==> config.mk <==
export PLATFORM = ihp-sg13g2
export DESIGN_NAME = alu_seq_lab
export DESIGN_NICKNAME = d
export VERILOG_FILES = /design/src/rtl/alu_seq_lab_pkg.sv /design/src/rtl/alu_seq_lab_alu_core.sv /design/src/rtl/alu_seq_lab.sv
export SDC_FILE = /design/constraint.sdc
export NUM_CORES = 1
export LEC_CHECK = 0
export ABC_AREA = 0
export ABC_CLOCK_PERIOD_IN_PS = 2600
export BUFFER_PORTS_ARGS = -buffer_cell sg13g2_buf_2
export CAP_MARGIN = 20
export CORE_ASPECT_RATIO = 0.9
export CORE_MARGIN = 25
export CORE_UTILIZATION = 59
export DETAILED_ROUTE_END_ITERATION = 10
export PLACE_DENSITY_LB_ADDON = 0.12
export SLEW_MARGIN = 20
export SYNTH_ARGS = -nofsm -noshare
export SYNTH_HDL_FRONTEND = slang
export SYNTH_SLANG_ARGS = --single-unit
==> constraint.sdc <==
create_clock -name clk -period 2.6 [get_ports clk]
set_input_delay 0.13 -clock clk [delete_from_list [all_inputs] [get_ports clk]]
set_output_delay 0.13 -clock clk [all_outputs]
set_load 0.01 [all_outputs]
==> src/rtl/alu_seq_lab_pkg.sv <==
// rtl/alu_seq_lab_pkg.sv - shared encodings for the sequential ALU lab top
package alu_seq_lab_pkg;

    typedef enum logic [2:0] {
        OP_AND = 3'b000,
        OP_OR  = 3'b001,
        OP_XOR = 3'b010,
        OP_NOR = 3'b011,
        OP_ADD = 3'b100,
        OP_SUB = 3'b101,
        OP_SLT = 3'b110,
        OP_SLL = 3'b111
    } alu_op_e;

    typedef enum logic [1:0] {
        ST_LOAD_A = 2'd0,
        ST_LOAD_B = 2'd1,
        ST_EXEC   = 2'd2,
        ST_SHOW   = 2'd3
    } state_e;

    localparam logic [2:0] SEL_PROGRESS = 3'd6;
    localparam logic [2:0] SEL_FLAGS    = 3'd7;

    // Field order matches the low nibble of the flag word on the LEDs.
    typedef struct packed {
        logic zf;
        logic of;
        logic cf;
        logic nf;
    } flags_t;

endpackage

==> src/rtl/alu_seq_lab_alu_core.sv <==
// rtl/alu_seq_lab_alu_core.sv - combinational ALU with zero/overflow/carry/negative flags
module alu_core
    import alu_seq_lab_pkg::*;
#(
    parameter int WIDTH = 32
) (
    input  logic [WIDTH-1:0] i_a,
    input  logic [WIDTH-1:0] i_b,
    input  logic [2:0]       i_op,
    output logic [WIDTH-1:0] o_f,
    output logic             o_zf,
    output logic             o_of,
    output logic             o_cf,
    output logic             o_nf
);

    localparam int SH = $clog2(WIDTH);

    alu_op_e          w_op;
    logic [WIDTH:0]   w_sum;
    logic [WIDTH:0]   w_diff;
    logic             w_slt;
    logic [SH-1:0]    w_shamt;

    assign w_op    = alu_op_e'(i_op);
    assign w_sum   = {1'b0, i_a} + {1'b0, i_b};
    // The extra top bit of the difference is the unsigned borrow.
    assign w_diff  = {1'b0, i_a} - {1'b0, i_b};
    assign w_slt   = $signed(i_a) < $signed(i_b);
    assign w_shamt = i_b[SH-1:0];

    always_comb begin
        o_f  = '0;
        o_cf = 1'b0;
        o_of = 1'b0;
        case (w_op)
            OP_AND: o_f = i_a & i_b;
            OP_OR:  o_f = i_a | i_b;
            OP_XOR: o_f = i_a ^ i_b;
            OP_NOR: o_f = ~(i_a | i_b);
            OP_ADD: begin
                o_f  = w_sum[WIDTH-1:0];
                o_cf = w_sum[WIDTH];
                o_of = (i_a[WIDTH-1] == i_b[WIDTH-1]) && (w_sum[WIDTH-1] != i_a[WIDTH-1]);
            end
            OP_SUB: begin
                o_f  = w_diff[WIDTH-1:0];
                o_cf = w_diff[WIDTH];
                o_of = (i_a[WIDTH-1] != i_b[WIDTH-1]) && (w_diff[WIDTH-1] != i_a[WIDTH-1]);
            end
            OP_SLT: o_f = {{(WIDTH-1){1'b0}}, w_slt};
            OP_SLL: o_f = i_a << w_shamt;
            default: o_f = '0;
        endcase
    end

    assign o_zf = (o_f == '0);
    assign o_nf = o_f[WIDTH-1];

endmodule

==> src/rtl/alu_seq_lab.sv <==
// rtl/alu_seq_lab.sv - byte-keyed operand entry, sequential ALU control and LED display
module alu_seq_lab
    import alu_seq_lab_pkg::*;
#(
    parameter int WIDTH      = 32,
    parameter int DEB_CYCLES = 20000
) (
    input  logic       clk,
    input  logic       rst_n,
    input  logic [2:0] ALU_OP,
    input  logic [7:0] SW,
    input  logic       BTN_LOAD,
    input  logic [2:0] LED_SEL,
    output logic [7:0] LED,
    output logic       DONE
);

    localparam int NB = WIDTH / 8;
    localparam int DW = $clog2(DEB_CYCLES + 1);

    logic             r_sync1;
    logic             r_sync2;
    logic [DW-1:0]    r_deb;
    logic             w_ld;

    state_e           r_state;
    logic [WIDTH-1:0] r_a;
    logic [WIDTH-1:0] r_b;
    logic [WIDTH-1:0] r_f;
    flags_t           r_flags;
    logic [3:0]       r_cnt;
    logic             r_done;

    logic [WIDTH-1:0] w_a_next;
    logic [WIDTH-1:0] w_b_next;
    logic [WIDTH-1:0] w_f;
    flags_t           w_flags;
    logic [7:0]       w_led;

    always_ff @(posedge clk or negedge rst_n) begin
        if (!rst_n) begin
            r_sync1 <= 1'b0;
            r_sync2 <= 1'b0;
            r_deb   <= '0;
        end else begin
            r_sync1 <= BTN_LOAD;
            r_sync2 <= r_sync1;
            // Saturating at DEB_CYCLES keeps a held button from re-firing.
            if (!r_sync2)
                r_deb <= '0;
            else if (r_deb != DW'(DEB_CYCLES))
                r_deb <= r_deb + 1'b1;
        end
    end

    assign w_ld = r_sync2 && (r_deb == DW'(DEB_CYCLES - 1));

    generate
        if (WIDTH == 8) begin : g_shift_narrow
            assign w_a_next = SW;
            assign w_b_next = SW;
        end else begin : g_shift_wide
            assign w_a_next = {r_a[WIDTH-9:0], SW};
            assign w_b_next = {r_b[WIDTH-9:0], SW};
        end
    endgenerate

    alu_core #(.WIDTH(WIDTH)) u_alu (
        .i_a  (r_a),
        .i_b  (r_b),
        .i_op (ALU_OP),
        .o_f  (w_f),
        .o_zf (w_flags.zf),
        .o_of (w_flags.of),
        .o_cf (w_flags.cf),
        .o_nf (w_flags.nf)
    );

    always_ff @(posedge clk or negedge rst_n) begin
        if (!rst_n) begin
            r_state <= ST_LOAD_A;
            r_a     <= '0;
            r_b     <= '0;
            r_f     <= '0;
            r_flags <= '0;
            r_cnt   <= '0;
            r_done  <= 1'b0;
        end else begin
            case (r_state)
                ST_LOAD_A: begin
                    if (w_ld) begin
                        r_a <= w_a_next;
                        if (r_cnt == 4'(NB - 1)) begin
                            r_cnt   <= '0;
                            r_state <= ST_LOAD_B;
                        end else begin
                            r_cnt <= r_cnt + 1'b1;
                        end
                    end
                end
                ST_LOAD_B: begin
                    if (w_ld) begin
                        r_b <= w_b_next;
                        if (r_cnt == 4'(NB - 1)) begin
                            r_cnt   <= '0;
                            r_state <= ST_EXEC;
                        end else begin
                            r_cnt <= r_cnt + 1'b1;
                        end
                    end
                end
                ST_EXEC: begin
                    r_f     <= w_f;
                    r_flags <= w_flags;
                    r_done  <= 1'b1;
                    r_state <= ST_SHOW;
                end
                ST_SHOW: begin
                    // Result tracks ALU_OP live until the next entry begins.
                    if (w_ld) begin
                        r_a     <= '0;
                        r_b     <= '0;
                        r_cnt   <= '0;
                        r_done  <= 1'b0;
                        r_state <= ST_LOAD_A;
                    end else begin
                        r_f     <= w_f;
                        r_flags <= w_flags;
                    end
                end
                default: begin
                    r_done  <= 1'b0;
                    r_state <= ST_LOAD_A;
                end
            endcase
        end
    end

    always_comb begin
        w_led = 8'h00;
        case (LED_SEL)
            SEL_PROGRESS: w_led = {r_state, 2'b00, r_cnt};
            SEL_FLAGS:    w_led = {4'b0000, r_flags};
            default: begin
                for (int n = 0; n < NB; n++) begin
                    if (LED_SEL == 3'(n))
                        w_led = r_f[8*n +: 8];
                end
            end
        endcase
    end

    assign LED  = w_led;
    assign DONE = r_done;

endmodule

==> key figures, run 1 <==
Detailed routing
  • Wl on Metal2: 27400 µm
  • Vias per cell: 6.884
  • Remaining antenna violation count after routing: 0
  • DR pass1 iterations: 5
  • Metal3 wire len: between 20000 and 30000 µm
  • Number of remaining DRC errors: 0
  • Wire per inst: just under 30 µm
  • Total number of vias: ~14000
  • Initial DRC Count: approximately 1400
  • Metal4 WL: 5671 µm
  • DRT Wirelength: 61770 µm

Worst setup path
  • Critical Path Sink Type: flop
  • Critical Path Fanout Max: 6
  • CP required: 2.84 ns
  • Arrival @ worst endpoint: 2.89 ns
  • CP Class: reg2reg
  • Critical Path Start Type: flop

Floorplanning
  • Die area: just over 60000 µm²
  • Die Wd: 257.3 µm
  • # Taps: 0
  • Die Ht: 236.6 µm
  • Starting Density: between 60% and 70%
  • I/O Pins: 26
  • Total core area: 37540 µm²
  • FP Rows: 48

Place
  • Buffers added on ports: 25
  • Inst Count DP: 2001
  • GP Congestion: 0.5700
  • DP HPWL: between 40000 and 50000 µm

Logic synthesis
  • Mean Syn Cell Area: approximately 12 µm²
  • Total of warnings raised by yosys: 1
  • Post-Syn Nets: 1844
  • Seq/Total Area, Yosys: roughly a quarter
  • Synth cell types: 35
  • Mapped Area: 22830 µm²
  • FF+latch count, synth: 123
  • Cell count after synthesis: 1827

Timing
  • RSZ-0062 raised after global routing: true
  • Setup total negative slack: -0.05071 ns
  • Clock skew: around 0.016 ns
  • Rel. slew slack: just over 80%
  • Final slew viol count: 0
  • Final worst-path cycle share: 102.0%
  • Min setup slack post-route: -0.05071 ns
  • Fin. Hold Viols: 0
  • Hold_ws: 0.2056 ns
  • Endpoints failing setup: 1
  • Fmax: roughly 380 MHz
  • Tmin final: 2.651 ns
  • Worst slew pin tran: 0.4480 ns
  • Max-fanout violation count: 1

Final layout
  • Final #Nets: about 2100
  • Synth-to-layout area growth: 15.17%
  • Diode count: 0
  • Share of layout cells above drive strength 1: 8.961%
  • Final Non-Filler Cells: 2098

Pwr
  • Reg power frac: between 40% and 50%
  • Leak: roughly 850 nW
  • Switching share of power: between 15 and 20%
  • Gate power share: 5.6%
  • Clk pwr share: 48.0%
  • Internal power: around 0.0045 W
  • PwrDens: approximately 210 nW/µm²
  • Net Sw Power: 0.0009991 W
  • Peak VDD IR: 6156 µV

GRT
  • GRT overflow: 0
  • Gr usage total: 13.28%
  • Vias in the first global route: 13460
  • Initial antenna violation count: 0
  • First-pass GRT wire length: 93360 µm
  • Largest net degree at the start of global routing: 17

CTS
  • Worst-Skew Late Latency: 0.38 ns
  • H-tree levels: 5
  • Inserted Clock Buffers: 49
  • Clock tree from TritonCTS: done
  • Clk slew on worst S/H paths: approximately 0.03 ns
  • Clock buffer depth: 3
  • Sinks on Clock Net: 123
  • Clock root buffer: buf_8

Flow run
  • MaxCap Viol Count: 0

Status
  • Failing checks: fanout limit, setup timing
  • Status: complete, but fails checks

Hold path
  • HP Class: reg2reg
-- worst paths after layout --
path / endpoint / slack, ns / cells after the start / from
worst min-delay path: r_sync2 / 0.21 / 0 / r_sync1
worst max register to register: r_flags[3] / -0.05 / 19 / r_a[2]
worst min register to register: r_sync2 / 0.21 / 0 / r_sync1
max in group asynchronous: r_f[14] / 1.51 / 5 / rst_n
worst max-delay path: r_flags[3] / -0.05 / 19 / r_a[2]
min in group asynchronous: r_b[5] / 0.34 / 2 / rst_n
-- power groups by stage --
| stage | Combinational (W) | Clock [W] | Sequential, W |
|---|---|---|---|
| floorplan | 0.000163 | 0 | 0.00255 |
| global placement | 0.000280 | 0 | 0.00255 |
| detailed placement | 0.000286 | 0 | 0.00255 |
| CTS | 0.000298 | 0.00263 | 0.00254 |
| global route | 0.000334 | 0.00273 | 0.00254 |
| finish | 0.000309 | 0.00262 | 0.00254 |
-- state kept, by name, indices dropped and copies added, names as in the netlist --
signal   cells
r_b         32
r_f         32
DONE         1
r_a         32
r_deb       15
r_cnt        4
r_sync2      1
r_sync1      1
r_state      2
r_flags      3
-- worst max-delay path, stage by stage, from the launching register on --
cell and delay, ns:
dfrbpq_2 0.21, buf_2 0.10, nand2_1 0.06, nand3_1 0.15, o21ai_1 0.21, a21oi_2 0.14
buf_1 0.09, buf_1 0.06, nor3_1 0.15, buf_1 0.16, o21ai_1 0.08, nand2_1 0.05
a21oi_1 0.04, nor3_1 0.17, xnor2_1 0.14, buf_2 0.12, o21ai_1 0.13, nor4_1 0.22
nand4_1 0.15, o21ai_1 0.11
-- stage by stage --
step	utilization (%)	setup WS, ns	total power [W]	instance area [µm²]
after floorplan	-	0.1485	0.002713	22830
after global placement	64.11	-0.1126	0.002834	24060
after detailed placement	64.11	-0.1217	0.002840	24060
after CTS	68.89	0.003269	0.005468	25860
after global routing	70.04	-0.1526	0.005606	26290
final	70.04	-0.05071	0.005470	26290
-- layout by cell type, fill, tap and decap left out, drive strengths merged --
master       Yosys  layout
a21oi          138     138
nor4            17      17
mux4             7       7
a221oi          71      71
and3            12      12
nand3           39      39
and4             7       7
nor3            39      39
or3              7       7
o21ai          228     228
a21o            26      26
nor2           110     110
dlygate4sd3      0      10
nand4           19      19
nand3b           9       9
dfrbpq         123     123
xnor2           49      49
and2            46      46
mux2            92      92
inv            124     129
xor2            44      44
nand2b          49      49
a22oi           91      91
nand2          172     172
buf            238     494
or2             18      18
or4              5       5
nor2b           47      47
-- layer usage --
metal | track usage, % | up-vias | share of wire (%)
Metal5 | 0.1883 | - | 0.62
Metal4 | 1.076 | 37 | 9.2
Metal3 | 21.61 | 835 | 46
Metal2 | 31.34 | 6628 | 44
Metal1 | - | 6942 | -
-- logic make-up (layout without fill, tap and decap cells) --
| logic type | count (synthesis) | after routing | share of synthesized area [%] |
|---|---|---|---|
| simple gates | 596 | 596 | 22.77 |
| compound gates | 554 | 554 | 24.88 |
| buf+inv | 362 | 633 | 11.55 |
| flops | 123 | 123 | 26.40 |
| mux | 99 | 99 | 8.482 |
| xor+xnor | 93 | 93 | 5.915 |
-- cells in the mapped netlist --
library cell	instances	area share, %
and2_1	46	1.8
inv_1	124	3.0
or2_1	18	0.72
nor4_1	13	0.62
a221oi_1	71	4.5
a21o_1	26	1.4
nor4_2	4	0.38
buf_4	11	0.70
mux4_1	7	1.2
xnor2_1	49	3.1
o21ai_1	228	9.1
nand2_1	172	5.5
and4_1	7	0.45
xor2_1	44	2.8
nand3_1	39	1.6
a22oi_1	91	4.3
nand2b_1	49	1.9
buf_8	5	0.52
nor3_2	3	0.21
nand4_1	19	0.91
a21oi_2	2	0.13
nor2_2	1	0.048
and3_1	11	0.61
nor3_1	36	1.4
or4_1	5	0.32
or3_1	7	0.39
buf_2	40	1.6
a21oi_1	136	5.4
mux2_1	92	7.3
and3_2	1	0.056
nor2b_1	47	1.9
buf_1	182	5.8
nor2_1	109	3.5
nand3b_1	9	0.50
dfrbpq_1	123	26
-- layout make-up --
class                      count  area (µm²)
sequential                   123        6046
clock inverter                 5       27.22
fill                        1948       11250
inverter                     124       676.8
clock buffer                  49        1504
timing repair buffer         455        3712
multi-input combinational   1342       14320
-- repair_timing --
action | CTS | global route
setup buffers | 4 | 29
resized for setup | 12 | 50
setup endpoints to repair | 1 | 6
hold buffers | 10 | 0
pin swaps | 6 | 45
endpoints found under the hold margin | 20 | 0
(Power assumes the default switching activity.)
==> run 2, diff against run 1 <==
--- a/config.mk
+++ b/config.mk
@@ -10,11 +10,11 @@
 export BUFFER_PORTS_ARGS = -buffer_cell sg13g2_buf_2
 export CAP_MARGIN = 20
 export CORE_ASPECT_RATIO = 0.9
-export CORE_MARGIN = 25
 export CORE_UTILIZATION = 59
 export DETAILED_ROUTE_END_ITERATION = 10
 export PLACE_DENSITY_LB_ADDON = 0.12
 export SLEW_MARGIN = 20
 export SYNTH_ARGS = -nofsm -noshare
 export SYNTH_HDL_FRONTEND = slang
+export SYNTH_HIERARCHICAL = 1
 export SYNTH_SLANG_ARGS = --single-unit
==> key figures, run 2 <==
Worst setup path
  • CP Class: reg2reg
  • Critical Path Sink Type: flop
  • Critical Path Start Type: flop
  • CP required: 2.86 ns
  • CP max-delay cell: or4_1
  • Delay-heaviest family, CP: compound AO/OA/AOI/OAI gates
  • Reg2Reg Setup Slack: -0.53 ns
  • Worst setup path start: r_b[2]
  • Worst Path Buf+Inv: 3
  • Worst R2R Path Depth: 19
  • Worst r2r src: r_b[2]
  • Critical path cell sequence: nand2b_2, and3_1, a221oi_1, a221oi_1, buf_2, o21ai_1, a221oi_1, buf_2, o21ai_1, buf_2, nand4_1, o21ai_1, xor2_1, a21o_1, or4_1, nor4_2, nand4_1, nor4_2, mux2_1
  • Arrival @ worst endpoint: 3.39 ns
  • Critical Path Fanout Max: 4
  • Reg-to-reg endpoint: r_flags[3]
  • Crit-path max cell delay: approximately 0.23 ns

Hold path
  • Hold endpoint: r_sync2
  • Hold Startpoint: r_sync1
  • HP Class: reg2reg
  • Worst Hold Depth: 0

Floorplanning
  • Starting Density: 60.01%
  • FP Rows: 50
  • # Taps: 0
  • Die area: 56170 µm²
  • Total core area: 40100 µm²
  • Die Wd: 247.9 µm
  • Die Ht: 226.6 µm
  • I/O Pins: 26

Logic synthesis
  • Synth cell types: 35
  • Synth top area cells: dfrbpq_1, mux2_1, o21ai_1
  • Mapped Area: about 24000 µm²
  • Synth cell count leaders: o21ai_1, buf_1, mux2_1, nand2_1, a21oi_1
  • Seq/Total Area, Yosys: 25.25%
  • Most common cell in the netlist: o21ai_1
  • FF+latch count, synth: about 120
  • Total of warnings raised by yosys: 4
  • Leading area contributor after synthesis: dfrbpq_1
  • Cell count after synthesis: approximately 1800
  • Top cell type's share of synthesized area: 25.25%
  • Top FF cell, synth: dfrbpq_1
  • Post-Syn Nets: 1866
  • Mean Syn Cell Area: 13.01 µm²

Detailed routing
  • Vias per cell: 6.887
  • Wire per inst: ~29 µm
  • Metal3 wire len: approximately 31000 µm
  • DR pass1 iterations: 5
  • Total number of vias: 16392
  • Max layer used: Metal5
  • Remaining antenna violation count after routing: 0
  • Wl on Metal2: 31450 µm
  • Metal4 WL: 6238 µm
  • DRT Wirelength: about 69000 µm
  • Number of remaining DRC errors: 0
  • Initial DRC Count: 1390

Status
  • Failing checks: fanout limit, setup timing
  • Status: complete, but fails checks

Place
  • Post-DP Area: 26970 µm²
  • GP Congestion: 0.5443
  • DP HPWL: 53530 µm
  • Buffers added on ports: 25

Final layout
  • Utilization after layout: about three quarters
  • Final #Nets: 2393
  • Leading cell types in the layout, fill and taps excluded: buf_1, o21ai_1, mux2_1
  • Largest regs: r_a x32, r_b x32, r_f x32
  • Share of layout cells above drive strength 1: 8.529%
  • Diode count: 0
  • Design area: 29320 µm²
  • Synth-to-layout area growth: 21.83%
  • Register area: 6089 µm²
  • Filler cells: 1984
  • Footprint of the multi-input gates: 15740 µm²
  • Most common cell after layout, fill and taps aside: buf_1

Timing
  • Min setup slack post-route: -0.5292 ns
  • Rel. slew slack: 80.93%
  • Endpoints failing setup: 12
  • Tmin final: 3.129 ns
  • Final worst-path cycle share: 120.4%
  • Clock skew: 0.01200 ns
  • RSZ-0062 raised after global routing: true
  • Fmax: 319.6 MHz
  • Worst slew pin tran: 0.4781 ns
  • Fin. Hold Viols: 0
  • Final slew viol count: 0
  • Max-fanout violation count: 1

Pwr
  • Leak: roughly 840 nW
  • Peak VDD IR: 6603 µV
  • Power, Total: 0.005631 W
  • PwrDens: a little under 200 nW/µm²

GRT
  • Vias in the first global route: approximately 16000
  • First-pass GRT wire length: 105700 µm
  • Gr usage total: 15.98%
  • Largest net degree at the start of global routing: 17
  • GRT overflow: 0
  • Initial antenna violation count: 0

CTS
  • Sinks on Clock Net: around 120
  • Clk slew on worst S/H paths: about 0.030 ns
  • Inserted Clock Buffers: 49
  • Clock tree from TritonCTS: done
  • Clock root buffer: buf_8
  • Worst-Skew Late Latency: 0.38 ns
  • Clock buffer depth: 3
  • H-tree levels: 5

Flow run
  • MaxCap Viol Count: 0
-- run 2: changes by cell type in the layout (fill, tap and decap cells not counted), moves of 21 or more --
cell	before	now
a22oi_1	91	48
buf_1	357	566
inv_1	128	91
mux2_1	92	141
nand2_1	171	134
nand3_1	39	64
nand4_1	19	61
nor2b_1	43	66
nor3_1	30	51
xnor2_1	49	26
-- run 2: where the power goes --
| part | internal [W] | switching [W] |
|---|---|---|
| sequential | 0.00259 | 0.0000205 |
| clock | 0.00184 | 0.000832 |
| combinational | 0.000147 | 0.000202 |
| total | 0.00458 | 0.00105 |
-- run 2: cell families after synthesis --
kind of cell,count (synthesis),share of synthesized area (%)
AOI/OAI and AO/OA,510,21.54
and+or+nand+nor,703,26.62
xor gates and xnor gates,69,4.162
buffers and inverters,292,10.22
DFF,124,25.25
muxes,151,12.22
-- run 2: per-layer routing --
| layer | vias up | GRT usage [%] |
|---|---|---|
| Metal5 | - | 0 |
| Metal2 | 7675 | 38.73 |
| Metal3 | 945 | 25.63 |
| Metal1 | 7741 | - |
| Metal4 | 31 | 0.9884 |
-- run 2: repair_timing --
item,4_1_cts,5_1_grt
hold buffers,9,0
gates resized for setup,34,28
setup buffers,45,10
pin swaps,42,27
endpoints found under the hold margin,17,0
endpoints found under the setup margin,13,16
-- run 2: per-stage QoR --
stage	std cells	setup WS (ns)	hold WS, ns	TNS (ns)
floorplan	1849	-0.09635	0.1622	-0.1384
finish	2380	-0.5292	0.1896	-3.486
CTS	2378	-0.3957	0.1897	-2.505
global placement	2273	-0.4207	0.1862	-2.173
detailed placement	2273	-0.4655	0.1842	-2.995
global route	2380	-0.6730	0.1949	-5.681
-- run 2: how the worst max path moves through the flow --
stage / end / slack [ns] / cells after the start
floorplan: r_flags[3] / -0.1 / 22
finish: r_flags[3] / -0.53 / 19
detailed placement: r_flags[3] / -0.47 / 19
global placement: r_flags[3] / -0.42 / 18
CTS: r_flags[3] / -0.40 / 20
global route: r_flags[3] / -0.67 / 20
-- run 2: layout make-up --
cell class | count | share of cell area (%)
Multi-Input combinational cell | 1433 | 53.69
Sequential cell | 124 | 20.77
Timing Repair Buffer | 680 | 18.64
Clock buffer | 51 | 5.180
Inverter | 88 | 1.640
Clock inverter | 4 | 0.07427
==> run 3, diff against run 2 <==
--- a/config.mk
+++ b/config.mk
@@ -5,12 +5,14 @@
 export SDC_FILE = /design/constraint.sdc
 export NUM_CORES = 1
 export LEC_CHECK = 0
-export ABC_AREA = 0
+export ABC_AREA = 1
 export ABC_CLOCK_PERIOD_IN_PS = 2600
 export BUFFER_PORTS_ARGS = -buffer_cell sg13g2_buf_2
 export CAP_MARGIN = 20
+export CELL_PAD_IN_SITES_DETAIL_PLACEMENT = 1
+export CELL_PAD_IN_SITES_GLOBAL_PLACEMENT = 2
 export CORE_ASPECT_RATIO = 0.9
-export CORE_UTILIZATION = 59
+export CORE_UTILIZATION = 36
 export DETAILED_ROUTE_END_ITERATION = 10
 export PLACE_DENSITY_LB_ADDON = 0.12
 export SLEW_MARGIN = 20
==> key figures, run 3 <==
Status
  • Status: complete, but fails checks
  • Failing checks: fanout limit, setup timing

Final layout
  • Share of layout cells above drive strength 1: 11.43%
  • Most common cell after layout, fill and taps aside: buf_1
  • Final #Nets: 2147
  • Synth-to-layout area growth: 28.71%
  • Utilization after layout: 46.88%
  • Leading cell types in the layout, fill and taps excluded: buf_1, nand2_1, o21ai_1
  • Design area: 24390 µm²
  • Largest regs: r_a x32, r_b x32, r_f x32
  • Diode count: 0

Logic synthesis
  • Leading area contributor after synthesis: dfrbpq_1
  • Cell count after synthesis: 1594
  • Mean Syn Cell Area: about 12 µm²
  • Synth top area cells: dfrbpq_1, nand2_1, o21ai_1
  • Seq/Total Area, Yosys: 32.07%
  • Synth cell types: 36
  • Post-Syn Nets: between 1500 and 2000
  • Total of warnings raised by yosys: 4
  • Synth cell count leaders: nand2_1, inv_1, o21ai_1, nor2_1, dfrbpq_1
  • Most common cell in the netlist: nand2_1
  • Top FF cell, synth: dfrbpq_1
  • FF+latch count, synth: 124
  • Top cell type's share of synthesized area: between 30% and 40%
  • Mapped Area: 18950 µm²

Floorplanning
  • Starting Density: about 36%
  • # Taps: 0
  • Total core area: 52020 µm²
  • I/O Pins: 26
  • Die area: around 70000 µm²
  • Die Ht: 252.6 µm
  • Die Wd: ~280 µm
  • FP Rows: 57

Timing
  • Tmin final: 3.628 ns
  • Max-fanout violation count: 1
  • RSZ-0062 raised after global routing: true
  • Min setup slack post-route: -1.028 ns
  • Fmax: between 200 and 300 MHz
  • Final worst-path cycle share: 139.5%
  • Clock skew: 0.01122 ns
  • Fin. Hold Viols: 0
  • Setup total negative slack: -14.59 ns
  • Endpoints failing setup: 20
  • Final slew viol count: 0
  • Rel. slew slack: between 70% and 80%
  • Worst slew pin tran: ~0.54 ns

Worst setup path
  • Delay-heaviest family, CP: simple AND/OR/NAND/NOR gates
  • Reg-to-reg endpoint: r_flags[2]
  • CP Class: reg2reg
  • CP required: 2.85 ns
  • Worst r2r src: r_a[1]
  • Critical Path Fanout Max: 4
  • Worst Path Buf+Inv: 2
  • Arrival @ worst endpoint: 3.88 ns
  • Crit-path max cell delay: 0.21 ns
  • CP max-delay cell: dfrbpq_2
  • Reg2Reg Setup Slack: -1.03 ns
  • Critical Path Start Type: flop
  • Critical Path Sink Type: flop
  • Crit path top cell by count: nand2_2
  • Worst R2R Path Depth: 55

Flow run
  • MaxCap Viol Count: 0

Detailed routing
  • Total number of vias: 12600
  • Metal4 WL: 1602 µm
  • DR pass1 iterations: 4
  • Remaining antenna violation count after routing: 0
  • Vias per cell: 5.904
  • Metal3 wire len: 25680 µm
  • Initial DRC Count: 680
  • Wl on Metal2: 32460 µm
  • DRT Wirelength: 59740 µm
  • Wire per inst: 28.00 µm
  • Number of remaining DRC errors: 0

Hold path
  • HP Class: in2async

CTS
  • Inserted Clock Buffers: 49
  • Worst-Skew Late Latency: ~0.38 ns
  • Clock root buffer: buf_8
  • Clk slew on worst S/H paths: 0.03 ns
  • Sinks on Clock Net: 124
  • H-tree levels: 5
  • Clock buffer depth: 3
  • Clock tree from TritonCTS: done

Place
  • Setup WS pre-CTS: -0.9668 ns
  • Buffers added on ports: 25
  • GP Congestion: between 0.4 and 0.5
  • Post-DP Area: 21840 µm²
  • DP HPWL: 47920 µm

Pwr
  • PwrDens: 226.7 nW/µm²
  • Peak VDD IR: roughly 8400 µV
  • Power, Total: 0.005529 W
  • Leak: 1641 nW

GRT
  • Vias in the first global route: 12809
  • First-pass GRT wire length: 90670 µm
  • Initial antenna violation count: 0
  • GRT overflow: 0
  • Gr usage total: 11.19%
  • Largest net degree at the start of global routing: 17
-- run 3: cell count changes after synthesis, moves of 26 or more --
| cell | before | now |
|---|---|---|
| nor2_1 | 100 | 164 |
| o21ai_1 | 231 | 204 |
| nor2b_1 | 67 | 8 |
| a221oi_1 | 63 | 16 |
| nand4_1 | 61 | 17 |
| xor2_1 | 43 | 0 |
| a21oi_1 | 133 | 105 |
| buf_1 | 165 | 60 |
| nand2_2 | 0 | 55 |
| nand2_1 | 137 | 274 |
| and2_1 | 52 | 9 |
| mux2_1 | 141 | 44 |
| nand3_1 | 64 | 90 |
| inv_1 | 88 | 204 |
-- run 3: routing by layer --
metal | GRT usage, % | up-vias | share of wire (%)
Metal5 | 0 | - | 0.0033
Metal2 | 28.35 | 5941 | 54
Metal4 | 0.2076 | 2 | 2.7
Metal3 | 17.29 | 227 | 43
Metal1 | - | 6430 | -
-- run 3: cell families after synthesis --
kind of cell / count (synthesis) / share of synthesized area [%]
flip-flops: 124 / 32.07
XOR/XNOR: 30 / 2.299
AO/OA/AOI/OAI: 382 / 19.52
buffers and inverters: 286 / 10.06
AND/OR/NAND/NOR: 728 / 31.85
multiplexers: 44 / 4.214
-- run 3: area by class of cell --
class,count,area (µm²)
repair buffers,564,4443
flip-flops and latches,124,6082
clock inverters,4,21.77
clock buffers,51,1519
inverters,207,1147
multi-input cells,1184,11170
fillers,3989,27640
-- run 3: power breakdown --
part           total [W]  switching [W]  internal [W]
Sequential       0.00260      0.0000197       0.00258
Clock            0.00269       0.000853       0.00184
Combinational   0.000235       0.000140     0.0000946
Total            0.00553        0.00101       0.00451
-- run 3: how the worst max path moves through the flow --
stage | from | endpoint | slack [ns] | cells past startpoint
2_1_floorplan | r_b[1] | r_flags[2] | -0.63 | 54
3_3_place_gp | r_b[0] | r_flags[3] | -0.90 | 33
3_5_place_dp | r_b[0] | r_flags[3] | -0.97 | 34
4_1_cts | r_a[1] | r_flags[3] | -0.89 | 34
5_1_grt | r_a[1] | r_flags[2] | -1.33 | 55
6_report | r_a[1] | r_flags[2] | -1.03 | 55
-- run 3: timing repair --
action / 4_1_cts / 5_1_grt
setup endpoints to repair: 19 / 23
setup buffers: 65 / 35
gates resized for setup: 49 / 14
endpoints found under the hold margin: 17 / 0
hold buffers: 9 / 0
pin swaps: 30 / 29
-- run 3: stage by stage --
step | hold slack (ns) | cells
2_1_floorplan | 0.1622 | 1594
3_3_place_gp | 0.1864 | 1992
3_5_place_dp | 0.1876 | 1992
4_1_cts | 0.05067 | 2119
5_1_grt | 0.03824 | 2134
6_report | 0.05413 | 2134
